--- config.mk ---
export PLATFORM = ihp-sg13g2
export DESIGN_NAME = alu_arbiter
export DESIGN_NICKNAME = d
export VERILOG_FILES = /design/src/rtl/alu_arbiter.sv
export SDC_FILE = /design/constraint.sdc
export NUM_CORES = 1
export LEC_CHECK = 0
export BUFFER_PORTS_ARGS = -buffer_cell sg13g2_buf_2
export CORE_ASPECT_RATIO = 0.8
export CORE_MARGIN = 20
export CORE_UTILIZATION = 46
export DETAILED_ROUTE_END_ITERATION = 12
export PLACE_DENSITY = 0.83
export SYNTH_ARGS = -nofsm -noshare
export SYNTH_HDL_FRONTEND = slang
export SYNTH_SLANG_ARGS = --single-unit
--- constraint.sdc ---
create_clock -name clk -period 2.4 [get_ports clk]
set_input_delay 0.36 -clock clk [delete_from_list [all_inputs] [get_ports clk]]
set_output_delay 0.36 -clock clk [all_outputs]
set_load 0.01 [all_outputs]
--- src/rtl/alu_arbiter.sv ---
// alu_arbiter: round-robin front end that shares one ALU among NREQ requesters.
// Ports:
//   clk, rst_n                    clock, async active-low reset
//   req_valid/req_ready           per-requester handshake (req_ready one-hot, combinational)
//   req_a/req_b/req_instr/req_alusel  packed per-requester operands and op codes
//   alu_a/alu_b/alu_instr/alu_alusel  drive the shared ALU (straight from op registers)
//   alu_y/alu_zero/alu_carry      ALU result
//   rsp_valid/rsp_ready           response handshake
//   rsp_id/rsp_y/rsp_zero/rsp_carry/rsp_dz  registered response payload
module alu_arbiter #(
    parameter int unsigned WIDTH      = 32,
    parameter int unsigned NREQ       = 4,
    parameter int unsigned MULDIV_LAT = 4,
    localparam int unsigned IDW       = (NREQ > 1) ? $clog2(NREQ) : 1
) (
    input  logic                  clk,
    input  logic                  rst_n,
    input  logic [NREQ-1:0]       req_valid,
    output logic [NREQ-1:0]       req_ready,
    input  logic [NREQ*WIDTH-1:0] req_a,
    input  logic [NREQ*WIDTH-1:0] req_b,
    input  logic [NREQ*2-1:0]     req_instr,
    input  logic [NREQ*2-1:0]     req_alusel,
    output logic [WIDTH-1:0]      alu_a,
    output logic [WIDTH-1:0]      alu_b,
    output logic [1:0]            alu_instr,
    output logic [1:0]            alu_alusel,
    input  logic [WIDTH-1:0]      alu_y,
    input  logic                  alu_zero,
    input  logic                  alu_carry,
    output logic                  rsp_valid,
    input  logic                  rsp_ready,
    output logic [IDW-1:0]        rsp_id,
    output logic [WIDTH-1:0]      rsp_y,
    output logic                  rsp_zero,
    output logic                  rsp_carry,
    output logic                  rsp_dz
);

    localparam int unsigned CW = $clog2(MULDIV_LAT + 1);

    localparam logic [1:0] S_IDLE = 2'd0;
    localparam logic [1:0] S_EXEC = 2'd1;
    localparam logic [1:0] S_RESP = 2'd2;

    logic [1:0]       state, state_next;
    logic [IDW-1:0]   last_id;
    logic [IDW-1:0]   grant_id;
    logic [IDW-1:0]   idx;
    logic             grant_found;
    logic             accept, exec_last, rsp_take;

    logic [WIDTH-1:0] a_sel, b_sel;
    logic [1:0]       instr_sel, alusel_sel;
    logic             dz_sel;

    logic [WIDTH-1:0] op_a, op_b;
    logic [1:0]       op_instr, op_alusel;
    logic [IDW-1:0]   op_id;
    logic             op_dz;
    logic [CW-1:0]    cnt;

    // Round-robin search starting just after the last served requester
    always_comb begin
        grant_found = 1'b0;
        grant_id    = last_id;
        idx         = '0;
        for (int unsigned k = 1; k <= NREQ; k++) begin
            idx = IDW'((32'(last_id) + k) % NREQ);
            if (!grant_found && req_valid[idx]) begin
                grant_found = 1'b1;
                grant_id    = idx;
            end
        end
    end

    // Operand mux for the winning requester
    always_comb begin
        a_sel      = '0;
        b_sel      = '0;
        instr_sel  = '0;
        alusel_sel = '0;
        for (int unsigned i = 0; i < NREQ; i++) begin
            if (grant_id == IDW'(i)) begin
                a_sel      = req_a[i*WIDTH +: WIDTH];
                b_sel      = req_b[i*WIDTH +: WIDTH];
                instr_sel  = req_instr[i*2 +: 2];
                alusel_sel = req_alusel[i*2 +: 2];
            end
        end
        dz_sel = (alusel_sel == 2'b01) && instr_sel[0] && (b_sel == '0);
    end

    // State register
    always_ff @(posedge clk or negedge rst_n) begin
        if (!rst_n) state <= S_IDLE;
        else        state <= state_next;
    end

    // Next-state and handshake decode
    always_comb begin
        state_next = state;
        req_ready  = '0;
        accept     = 1'b0;
        exec_last  = 1'b0;
        rsp_take   = 1'b0;
        case (state)
            S_IDLE: begin
                if (grant_found) begin
                    req_ready[grant_id] = 1'b1;
                    accept              = 1'b1;
                    state_next          = S_EXEC;
                end
            end
            S_EXEC: begin
                if (cnt == CW'(1)) begin
                    exec_last  = 1'b1;
                    state_next = S_RESP;
                end
            end
            S_RESP: begin
                if (rsp_ready) begin
                    rsp_take   = 1'b1;
                    state_next = S_IDLE;
                end
            end
            default: state_next = S_IDLE;
        endcase
    end

    // Op registers and EXEC down-counter
    always_ff @(posedge clk or negedge rst_n) begin
        if (!rst_n) begin
            op_a      <= '0;
            op_b      <= '0;
            op_instr  <= '0;
            op_alusel <= '0;
            op_id     <= '0;
            op_dz     <= 1'b0;
            cnt       <= '0;
        end else if (accept) begin
            op_a      <= a_sel;
            op_b      <= b_sel;
            op_id     <= grant_id;
            op_dz     <= dz_sel;
            // A trapped divide is replaced by a harmless add so the divider never sees b=0
            op_instr  <= dz_sel ? 2'b00 : instr_sel;
            op_alusel <= dz_sel ? 2'b00 : alusel_sel;
            cnt       <= ((alusel_sel == 2'b01) && !dz_sel) ? CW'(MULDIV_LAT) : CW'(1);
        end else if (state == S_EXEC) begin
            cnt <= cnt - CW'(1);
        end
    end

    // Response registers and round-robin pointer
    always_ff @(posedge clk or negedge rst_n) begin
        if (!rst_n) begin
            rsp_valid <= 1'b0;
            rsp_id    <= '0;
            rsp_y     <= '0;
            rsp_zero  <= 1'b0;
            rsp_carry <= 1'b0;
            rsp_dz    <= 1'b0;
            last_id   <= IDW'(NREQ - 1);
        end else if (exec_last) begin
            rsp_valid <= 1'b1;
            rsp_id    <= op_id;
            rsp_y     <= op_dz ? '1   : alu_y;
            rsp_zero  <= op_dz ? 1'b0 : alu_zero;
            rsp_carry <= op_dz ? 1'b0 : alu_carry;
            rsp_dz    <= op_dz;
        end else if (rsp_take) begin
            rsp_valid <= 1'b0;
            last_id   <= rsp_id;
        end
    end

    assign alu_a      = op_a;
    assign alu_b      = op_b;
    assign alu_instr  = op_instr;
    assign alu_alusel = op_alusel;

endmodule

==> run_results.csv, run 1 <==
group,metric,value,unit
yosys,ys_seq_elements,116,
clock_tree,cts_tree,"done",
yosys,synthCells,475,
sta,setup_slack,0.199,ns
die,start_util,47.9,%
worst_setup_path,slowest_stage,"dfrbpq_1",
sta,setup_viol,0,
die,die-area,0.0394,sq mm
worst_setup_path,critPathCaptureType,"primary output",
sta,skew,0.00805,ns
yosys,synthTopCellsByArea,"dfrbpq_1 (49%), mux4_1 (23%), mux2_1 (11%), o21ai_1 (5.9%), inv_1 (2.0%)",
die,die_h,181,um
sta,slew_violations,0,
global_route,grt_max_degree,17,
sta,rsz0062_at_grt,"no",
sta,setup-tns-final,0,ns
routing,ant_nets,0,
worst_setup_path,cp_max_fo,8,
clock_tree,postCtsSetupBuffers,0,
power,p_switching,2.92,mW
yosys,ys_types,27,
power,p_comb_share,37.5,%
placement,placed_cell_area,0.0155,sq mm
yosys,yosys_warnings,1,
clock_tree,h-tree-depth,5,
die,rows,36,
die,nWellTaps,0,
cells_and_area,antenna_cells,0,
power,p_int,8.37,mW
worst_setup_path,reg2regPathDepth,10,
global_route,grt_overflow,0,
sta,finalCritPeriodShare,91.7,%
placement,post-place-ws,0.148,ns
worst_setup_path,cp_num_buf_inv,5,
routing,wl_metal2,17800,um
power,total_power,11.3,mW
global_route,antenna_found_initial,0,
worst_setup_path,critical_path_class,"register to primary output",
yosys,avgSynthCellArea,24.2,sq um
worst_setup_path,critical_path_depth,9,
sta,finalHoldViolCount,0,
power,power.share.sequential,38.2,%
routing,metal4_length,891,um
power,clkPwrFrac,24.3,%
die,chipWidth,217,um
worst_setup_path,path_cells,"mux2_1 > nand2_1 > nand3_1 > buf_8 > buf_4 > buf_1 > buf_1 > nor3_1 > buf_2",
sta,min_period,2.20,ns
global_route,grt_pass1_wl,50700,um
routing,drt_iter0_markers,279,
clock_tree,hold_buffers,0,
routing,metal3_length,17500,um
outcome,status,"finished with violations",
routing,drc_errors,0,
power,ir_drop,0.00523,V
yosys,syn_nets,788,
cells_and_area,nets,1296,
placement,dp_hpwl,30700,um
routing,viasPerCell,5.82,
placement,dp.cells,932,
global_route,grt_pass1_vias,6320,
clock_tree,ctsResizeCount,0,
power,p_per_area,660,mW/mm^2
worst_setup_path,cp.arrival,1.84,ns
worst_setup_path,cp.required,2.04,ns
worst_hold_path,hold_class,"input port to register",
cells_and_area,layout-drive-gt1-share,49.1,%
routing,firstDrtPassIters,6,
cells_and_area,fin_cells,993,
routing,drt-total-wl,36300,um
yosys,synthFlopType,"dfrbpq_1",
flow_run,cap_violations,0,
global_route,grt_usage,11.8,%
placement,gp_congestion,0.674,
clock_tree,numCtsBuffers,49,
clock_tree,clk_pin_slew,0.02,ns
worst_setup_path,slowest_delay,0.27,ns
die,io_pins,423,
yosys,seq_area_frac_synth,49.4,%
sta,max_freq,454,MHz
clock_tree,clock_path_buffers,3,
yosys,netlist_area,0.0115,sq mm
sta,worstMarginPinSlew,0.373,ns
clock_tree,clock_sinks,116,
cells_and_area,stdcell_area,0.0171,sq mm
worst_setup_path,crit_path_frequent_cell,"buf_1",
sta,maxSlewHeadroom,85.1,%
yosys,yosysTopAreaCell,"dfrbpq_1",
outcome,violations,"fanout limit",
yosys,yosysTopAreaCellShare,49.4,%
routing,wl_per_cell,36.5,um
power,sw_frac_of_total,25.8,%
routing,vias,5782,
placement,io_buffers,422,
worst_setup_path,crit_family,"buffers and inverters",
clock_tree,insertion_delay,0.36,ns
power,p_leak,600,nW
die,core,0.0240,sq mm
sta,fanout_violations,1,
worst_setup_path,start_kind,"register",
clock_tree,root_buffer,"buf_8",
cells_and_area,syn_to_final_growth,48.6,%
worst_hold_path,min_path_cells,3,
-- synthesized netlist by cell type, types with 2 or more instances --
master and instances:
dfrbpq_1 116, o21ai_1 75, mux2_1 70, mux4_1 68, inv_1 42, buf_1 26, nand2_1 15, nor2_1 9
nor3_1 7, a21oi_1 6, buf_2 6, buf_4 6, nor4_2 6, nor2b_1 4, a21o_1 2, nand3b_1 2
nand4_1 2, nor4_1 2, or2_1 2, or3_1 2
-- per-stage QoR --
| step | util [%] | hold slack, ns |
|---|---|---|
| finish | 71.2 | 0.200 |
| global route | 71.2 | 0.172 |
| CTS | 71.2 | 0.181 |
| detailed placement | 64.6 | 0.278 |
| global placement | 64.6 | 0.275 |
| floorplan | - | 0.278 |
-- kinds of logic after synthesis --
kind of cell | after synthesis | synth area share [%]
DFF | 116 | 49.4
and+or+nand+nor | 54 | 4.76
xor gates and xnor gates | 2 | 0.252
buffers and inverters | 82 | 5.45
AOI/OAI and AO/OA | 83 | 6.61
muxes | 138 | 33.5
-- worst register-to-register path, stage delays in order, from the launching register on --
cell	delay [ns]
dfrbpq_1	0.27
mux2_1	0.15
nand2_1	0.06
nand3_1	0.08
buf_8	0.10
buf_4	0.13
buf_1	0.16
buf_1	0.24
buf_1	0.35
mux4_1	0.32
mux2_1	0.12
-- power by group through the flow --
stage / Sequential (mW) / Clock, mW / Combinational [mW]
global route: 4.39 / 2.86 / 4.51
finish: 4.32 / 2.74 / 4.23
floorplan: 4.42 / 0 / 2.62
CTS: 4.32 / 2.76 / 4.24
global placement: 4.31 / 0 / 4.16
detailed placement: 4.32 / 0 / 4.23
-- cells in the final DEF, fill, tap and decap left out, types with 2 or more instances in the layout --
cell type	count
buf_2	429
dfrbpq_1	116
o21ai_1	75
mux2_1	70
mux4_1	68
buf_1	65
inv_1	54
buf_8	35
buf_16	16
nand2_1	15
nor2_1	9
nor3_1	7
a21oi_1	6
nor4_2	6
nor2b_1	4
nand3b_1	2
nor4_1	2
or3_1	2
or2_1	2
nand4_1	2
a21o_1	2
-- path summary, 6_finish.rpt --
kind	startpoint	to	slack, ns
max in group asynchronous	rst_n	alu_a[10]$_DFFE_PN0P_	1.55
worst max-delay path	last_id[1]$_DFFE_PN1P_	req_ready[0]	0.20
worst max register to register	last_id[1]$_DFFE_PN1P_	alu_a[25]$_DFFE_PN0P_	0.31
worst min-delay path	alu_y[0]	rsp_y[0]$_DFFE_PN0P_	0.20
min in group asynchronous	rst_n	alu_a[7]$_DFFE_PN0P_	0.25
worst min register to register	alu_b[6]$_DFFE_PN0P_	alu_b[6]$_DFFE_PN0P_	0.28
-- final cells by class --
type / count / area, sq um
timing repair buffer: 497 / 4430
clock inverter: 12 / 65.3
inverter: 42 / 229
clock buffer: 49 / 1500
fill: 1006 / 6930
multi-input combinational: 277 / 5200
sequential: 116 / 5680
-- layer usage --
metal   vias up  track usage (%)  part of all wire [%]
Metal4        9            0.460                   2.5
Metal1     2961                -                     -
Metal3      126             20.8                    48
Metal5        -                0                  0.15
Metal2     2686             26.7                    49
-- flip-flops by register name, summed over array words and instances, names as in the netlist --
signal / cells
rsp_carry: 1
alu_alusel: 2
op_id: 2
rsp_id: 2
rsp_dz: 1
rsp_valid: 1
alu_a: 32
alu_b: 32
rsp_zero: 1
alu_instr: 2
state: 2
last_id: 2
cnt: 3
rsp_y: 32
op_dz: 1
Power figures use the tool's default switching activity.
==> run 2, diff against run 1 <==
--- a/constraint.sdc
+++ b/constraint.sdc
@@ -3,2 +3,2 @@
 set_output_delay 0.36 -clock clk [all_outputs]
-set_load 0.01 [all_outputs]
+set_load 0.1 [all_outputs]
==> run_results.csv, run 2 (synthesis results as in run 1) <==
group,metric,value,unit
sta,rsz0062_at_grt,"no",
sta,max_freq,476,MHz
worst_setup_path,cp.arrival,2.35,ns
routing,wl_per_cell,37.5,um
cells_and_area,syn_to_final_growth,49.4,%
die,io_pins,423,
power,power.share.sequential,30.4,%
worst_setup_path,reg2regPathDepth,9,
placement,gp_congestion,0.676,
clock_tree,cts_tree,"done",
worst_setup_path,start_kind,"register",
worst_hold_path,hold_class,"input port to register",
die,nWellTaps,0,
routing,viasPerCell,5.94,
sta,setup_slack,0.300,ns
global_route,grt_pass1_vias,6498,
power,p_int,8.42,mW
sta,maxSlewHeadroom,84.6,%
cells_and_area,multi_input_area,0.00521,sq mm
global_route,grt_max_degree,17,
power,p_leak,597,nW
worst_setup_path,cp.required,2.65,ns
routing,wl_metal2,18600,um
routing,firstDrtPassIters,4,
outcome,violations,"fanout limit",
power,p_per_area,829,mW/mm^2
die,die-area,0.0394,sq mm
global_route,grt_usage,12.4,%
cells_and_area,stdcell_area,0.0172,sq mm
sta,setup-tns-final,0,ns
die,die_h,181,um
worst_setup_path,rr_startpoint,"last_id[1]$_DFFE_PN1P_",
cells_and_area,final_cell_mix,"buf_2 (431), dfrbpq_1 (116), o21ai_1 (75)",
worst_setup_path,critPathCaptureType,"register",
routing,vias,5936,
global_route,grt_overflow,0,
die,rows,36,
die,core,0.0240,sq mm
cells_and_area,layout-drive-gt1-share,49.1,%
power,p_comb_share,50.3,%
cells_and_area,regArea,0.00568,sq mm
die,chipWidth,217,um
sta,slew_violations,0,
cells_and_area,fillers,994,
placement,post-place-ws,0.156,ns
global_route,grt_pass1_wl,53200,um
routing,drt_iter0_markers,341,
worst_setup_path,cp_max_fo,8,
routing,drt-total-wl,37500,um
sta,finalCritPeriodShare,87.5,%
clock_tree,clock_path_buffers,3,
power,total_power,14.3,mW
routing,metal4_length,713,um
clock_tree,hold_buffers,0,
global_route,antenna_found_initial,0,
power,p_switching,5.83,mW
routing,metal3_length,18100,um
sta,setup_viol,0,
worst_setup_path,r2r_slack,0.30,ns
cells_and_area,final_common_cell,"buf_2",
power,sw_frac_of_total,40.9,%
sta,fanout_violations,1,
routing,ant_nets,0,
flow_run,cap_violations,0,
die,start_util,47.9,%
clock_tree,h-tree-depth,5,
clock_tree,insertion_delay,0.37,ns
placement,dp_hpwl,32000,um
worst_hold_path,worstHoldStart,"alu_y[18]",
worst_setup_path,timing.rr.end,"cnt[0]$_DFFE_PN0P_",
power,clkPwrFrac,19.4,%
outcome,status,"finished with violations",
cells_and_area,antenna_cells,0,
routing,drc_errors,0,
sta,skew,0.0148,ns
placement,io_buffers,422,
placement,placed_cell_area,0.0156,sq mm
worst_hold_path,holdPathEnd,"rsp_y[18]$_DFFE_PN0P_",
sta,finalHoldViolCount,0,
clock_tree,clock_sinks,116,
worst_hold_path,min_path_cells,3,
clock_tree,postCtsSetupBuffers,0,
sta,min_period,2.10,ns
clock_tree,numCtsBuffers,49,
worst_setup_path,critical_path_class,"register to register",
clock_tree,ctsResizeCount,0,
clock_tree,clk_pin_slew,0.02,ns
power,ir_drop,0.00867,V
sta,worstMarginPinSlew,0.386,ns
cells_and_area,nets,1303,
clock_tree,root_buffer,"buf_8",
[run 2: area by class of cell]
cell class	instances	share of cell area, %
inverters	42	1.33
multi-input cells	277	30.3
flip-flops and latches	116	33.0
clock inverters	12	0.380
clock buffers	49	8.75
repair buffers	504	26.2
[run 2: layer usage]
metal | part of all wire [%] | GRT usage (%)
Metal5 | 0 | 0
Metal4 | 1.9 | 0.213
Metal3 | 48 | 21.6
Metal2 | 50 | 28.3
[run 2: worst max path at each step]
stage	start	end	slack, ns	cells past startpoint
detailed placement	req_valid[1]	cnt[0]$_DFFE_PN0P_	0.16	10
finish	last_id[1]$_DFFE_PN1P_	cnt[0]$_DFFE_PN0P_	0.30	9
global route	last_id[1]$_DFFE_PN1P_	cnt[0]$_DFFE_PN0P_	0.18	11
global placement	req_valid[1]	cnt[0]$_DFFE_PN0P_	0.20	10
CTS	last_id[1]$_DFFE_PN1P_	cnt[0]$_DFFE_PN0P_	0.32	9
floorplan	req_valid[0]	req_ready[3]	0.005	9
[run 2: power by group through the flow]
stage | clock, mW | sequential, mW | combinational [mW]
after global routing | 2.88 | 4.40 | 7.44
after detailed placement | 0 | 4.33 | 7.15
final | 2.76 | 4.33 | 7.17
after floorplan | 0 | 7.19 | 2.70
after CTS | 2.77 | 4.33 | 7.16
after global placement | 0 | 4.32 | 7.05
[run 2: metrics by stage]
stage               hold WS (ns)  util (%)  std cells
finish                     0.197      71.5       1000
floorplan                  0.279         -        475
detailed placement         0.288      65.0        939
CTS                        0.165      71.5       1000
global placement           0.277      65.0        939
global route               0.155      71.5       1000
[run 2: critical path, stage by stage, from the launching register on]
cell and delay [ns]:
dfrbpq_1 0.24, and3_2 0.13, o21ai_1 0.19, buf_8 0.15, buf_2 0.17, mux4_1 0.32
nor4_2 0.14, nand4_1 0.21, nor4_2 0.30, or2_1 0.14
==> run 3, diff against run 2 <==
CORE_UTILIZATION = 41   (was 46)
PLACE_DENSITY = 0.78   (was 0.83)
clock period = 1.7 ns   (was 2.4 ns; I/O delays follow)
==> run_results.csv, run 3 (synthesis results as in run 1) <==
group,metric,value,unit
clock_tree,cts_tree,"done",
power,p_comb_share,52.0,%
worst_setup_path,cp.arrival,2.15,ns
global_route,grt_overflow,0,
power,power.share.sequential,29.3,%
die,io_pins,423,
worst_setup_path,critPathCaptureType,"register",
power,p_switching,8.31,mW
routing,vias,6039,
die,rows,38,
worst_setup_path,critical_path_class,"register to register",
worst_setup_path,cp_num_buf_inv,12,
clock_tree,clock_sinks,116,
flow_run,cap_violations,0,
sta,skew,0.00574,ns
cells_and_area,fillers,1161,
cells_and_area,antenna_cells,0,
sta,min_period,1.91,ns
power,ir_drop,0.0128,V
worst_hold_path,hold_class,"input port to register",
worst_setup_path,timing.rr.end,"alu_b[2]$_DFFE_PN0P_",
power,p_per_area,1140,mW/mm^2
cells_and_area,fin_cells,1067,
sta,finalHoldViolCount,0,
routing,drt_iter0_markers,300,
global_route,grt_pass1_vias,6507,
worst_setup_path,path_cells,"and2_1 > a21oi_1 > o21ai_1 > buf_8 > buf_8 > buf_16 > mux4_1 > buf_1 > buf_1 > buf_1 > buf_1 > buf_1 > buf_1 > buf_1 > buf_1 > buf_1 > mux2_1",
outcome,violations,"fanout limit, setup timing",
sta,setup-tns-final,-1.07,ns
power,sw_frac_of_total,39.9,%
clock_tree,numCtsBuffers,49,
worst_setup_path,cp.required,1.95,ns
routing,drt-total-wl,36900,um
routing,firstDrtPassIters,4,
power,p_leak,725,nW
cells_and_area,layout-drive-gt1-share,49.5,%
routing,wl_per_cell,34.6,um
die,die_h,190,um
die,core,0.0268,sq mm
placement,io_buffers,422,
global_route,antenna_found_initial,0,
sta,worstMarginPinSlew,0.351,ns
cells_and_area,final_common_cell,"buf_2",
worst_setup_path,critical_path_depth,17,
worst_setup_path,crit_end,"alu_b[2]$_DFFE_PN0P_",
cells_and_area,nets,1370,
worst_setup_path,cp_max_fo,8,
global_route,grt_pass1_wl,51400,um
worst_hold_path,worstHoldStart,"alu_y[27]",
global_route,grt_max_degree,17,
clock_tree,clk_pin_slew,0.02,ns
routing,viasPerCell,5.66,
placement,placed_cell_area,0.0162,sq mm
placement,gp_congestion,0.665,
worst_setup_path,slowest_stage,"mux4_1",
outcome,status,"finished with violations",
sta,setup_slack,-0.207,ns
clock_tree,root_buffer,"buf_8",
global_route,grt_usage,10.9,%
worst_setup_path,setup.worst_path.start,"last_id[1]$_DFFE_PN1P_",
cells_and_area,stdcell_area,0.0182,sq mm
die,die-area,0.0432,sq mm
clock_tree,hold_buffers,0,
cells_and_area,fin_util,67.9,%
sta,fanout_violations,1,
worst_setup_path,slowest_delay,0.25,ns
sta,setup_viol,9,
cells_and_area,final_cell_mix,"buf_2 (433), dfrbpq_1 (114), buf_1 (111)",
worst_setup_path,start_kind,"register",
die,nWellTaps,0,
placement,dp.cells,981,
sta,finalCritPeriodShare,112,%
sta,slew_violations,0,
sta,rsz0062_at_grt,"yes",
routing,ant_nets,0,
power,clkPwrFrac,18.7,%
clock_tree,h-tree-depth,5,
worst_setup_path,reg2regPathDepth,17,
die,chipWidth,227,um
placement,post-place-ws,-0.314,ns
placement,dp_hpwl,30900,um
clock_tree,insertion_delay,0.36,ns
sta,max_freq,524,MHz
power,p_int,12.5,mW
cells_and_area,syn_to_final_growth,58.3,%
clock_tree,clock_path_buffers,3,
routing,drc_errors,0,
worst_setup_path,r2r_slack,-0.21,ns
sta,maxSlewHeadroom,86.0,%
die,start_util,42.9,%
worst_setup_path,crit_family,"buffers and inverters",
worst_setup_path,rr_startpoint,"last_id[1]$_DFFE_PN1P_",
worst_setup_path,crit_path_frequent_cell,"buf_1",
## run 3: worst min path at each step
stage                            endpoint  slack, ns  cells after the start
floorplan            op_id[0]$_DFFE_PN0P_       0.28                      2
global placement     alu_b[6]$_DFFE_PN0P_       0.28                      2
detailed placement   alu_b[6]$_DFFE_PN0P_       0.29                      2
CTS                 rsp_y[12]$_DFFE_PN0P_       0.07                      3
global route        rsp_y[24]$_DFFE_PN0P_       0.07                      3
finish              rsp_y[27]$_DFFE_PN0P_       0.09                      3
## run 3: through the flow
stage,hold WS (ns),power [mW]
finish,0.0945,20.8
CTS,0.0684,20.7
global placement,0.279,16.4
detailed placement,0.289,16.5
floorplan,0.278,14.0
global route,0.0708,21.5
## run 3: area by class of cell
cell class	instances	area, sq um	share of cell area [%]
multi-input cells	277	5260	28.8
inverters	42	229	1.25
clock buffers	49	1500	8.25
repair buffers	571	5480	30.1
clock inverters	12	65.3	0.358
flip-flops and latches	116	5690	31.2
## run 3: power groups by stage
stage / Clock (mW) / Combinational [mW] / Sequential, mW
final: 3.89 / 10.8 / 6.10
after global routing: 4.08 / 11.3 / 6.20
after CTS: 3.93 / 10.6 / 6.10
after detailed placement: 0 / 10.4 / 6.10
after global placement: 0 / 10.3 / 6.07
after floorplan: 0 / 3.87 / 10.1
## run 3: worst reg2reg max path, stage by stage (launching register included)
cell and delay [ns]:
dfrbpq_2 0.23, and2_1 0.11, a21oi_1 0.07, o21ai_1 0.11, buf_8 0.15, buf_8 0.08
buf_16 0.07, mux4_1 0.25, buf_1 0.09, buf_1 0.07, buf_1 0.07, buf_1 0.07
buf_1 0.07, buf_1 0.06, buf_1 0.07, buf_1 0.07, buf_1 0.06, mux2_1 0.10
## run 3: timing repair
item,4_1_cts,5_1_grt
pin swaps,11,8
gates resized for setup,24,14
cloned,0,0
setup buffers,7,21
setup endpoints to repair,33,24
## run 3: per-layer routing
layer	track usage, %	vias to the layer above	wire [um]
Metal1	-	3117	-
Metal2	25.6	2834	19000
Metal3	18.7	88	17300
Metal4	0	0	596
Metal5	0	-	0
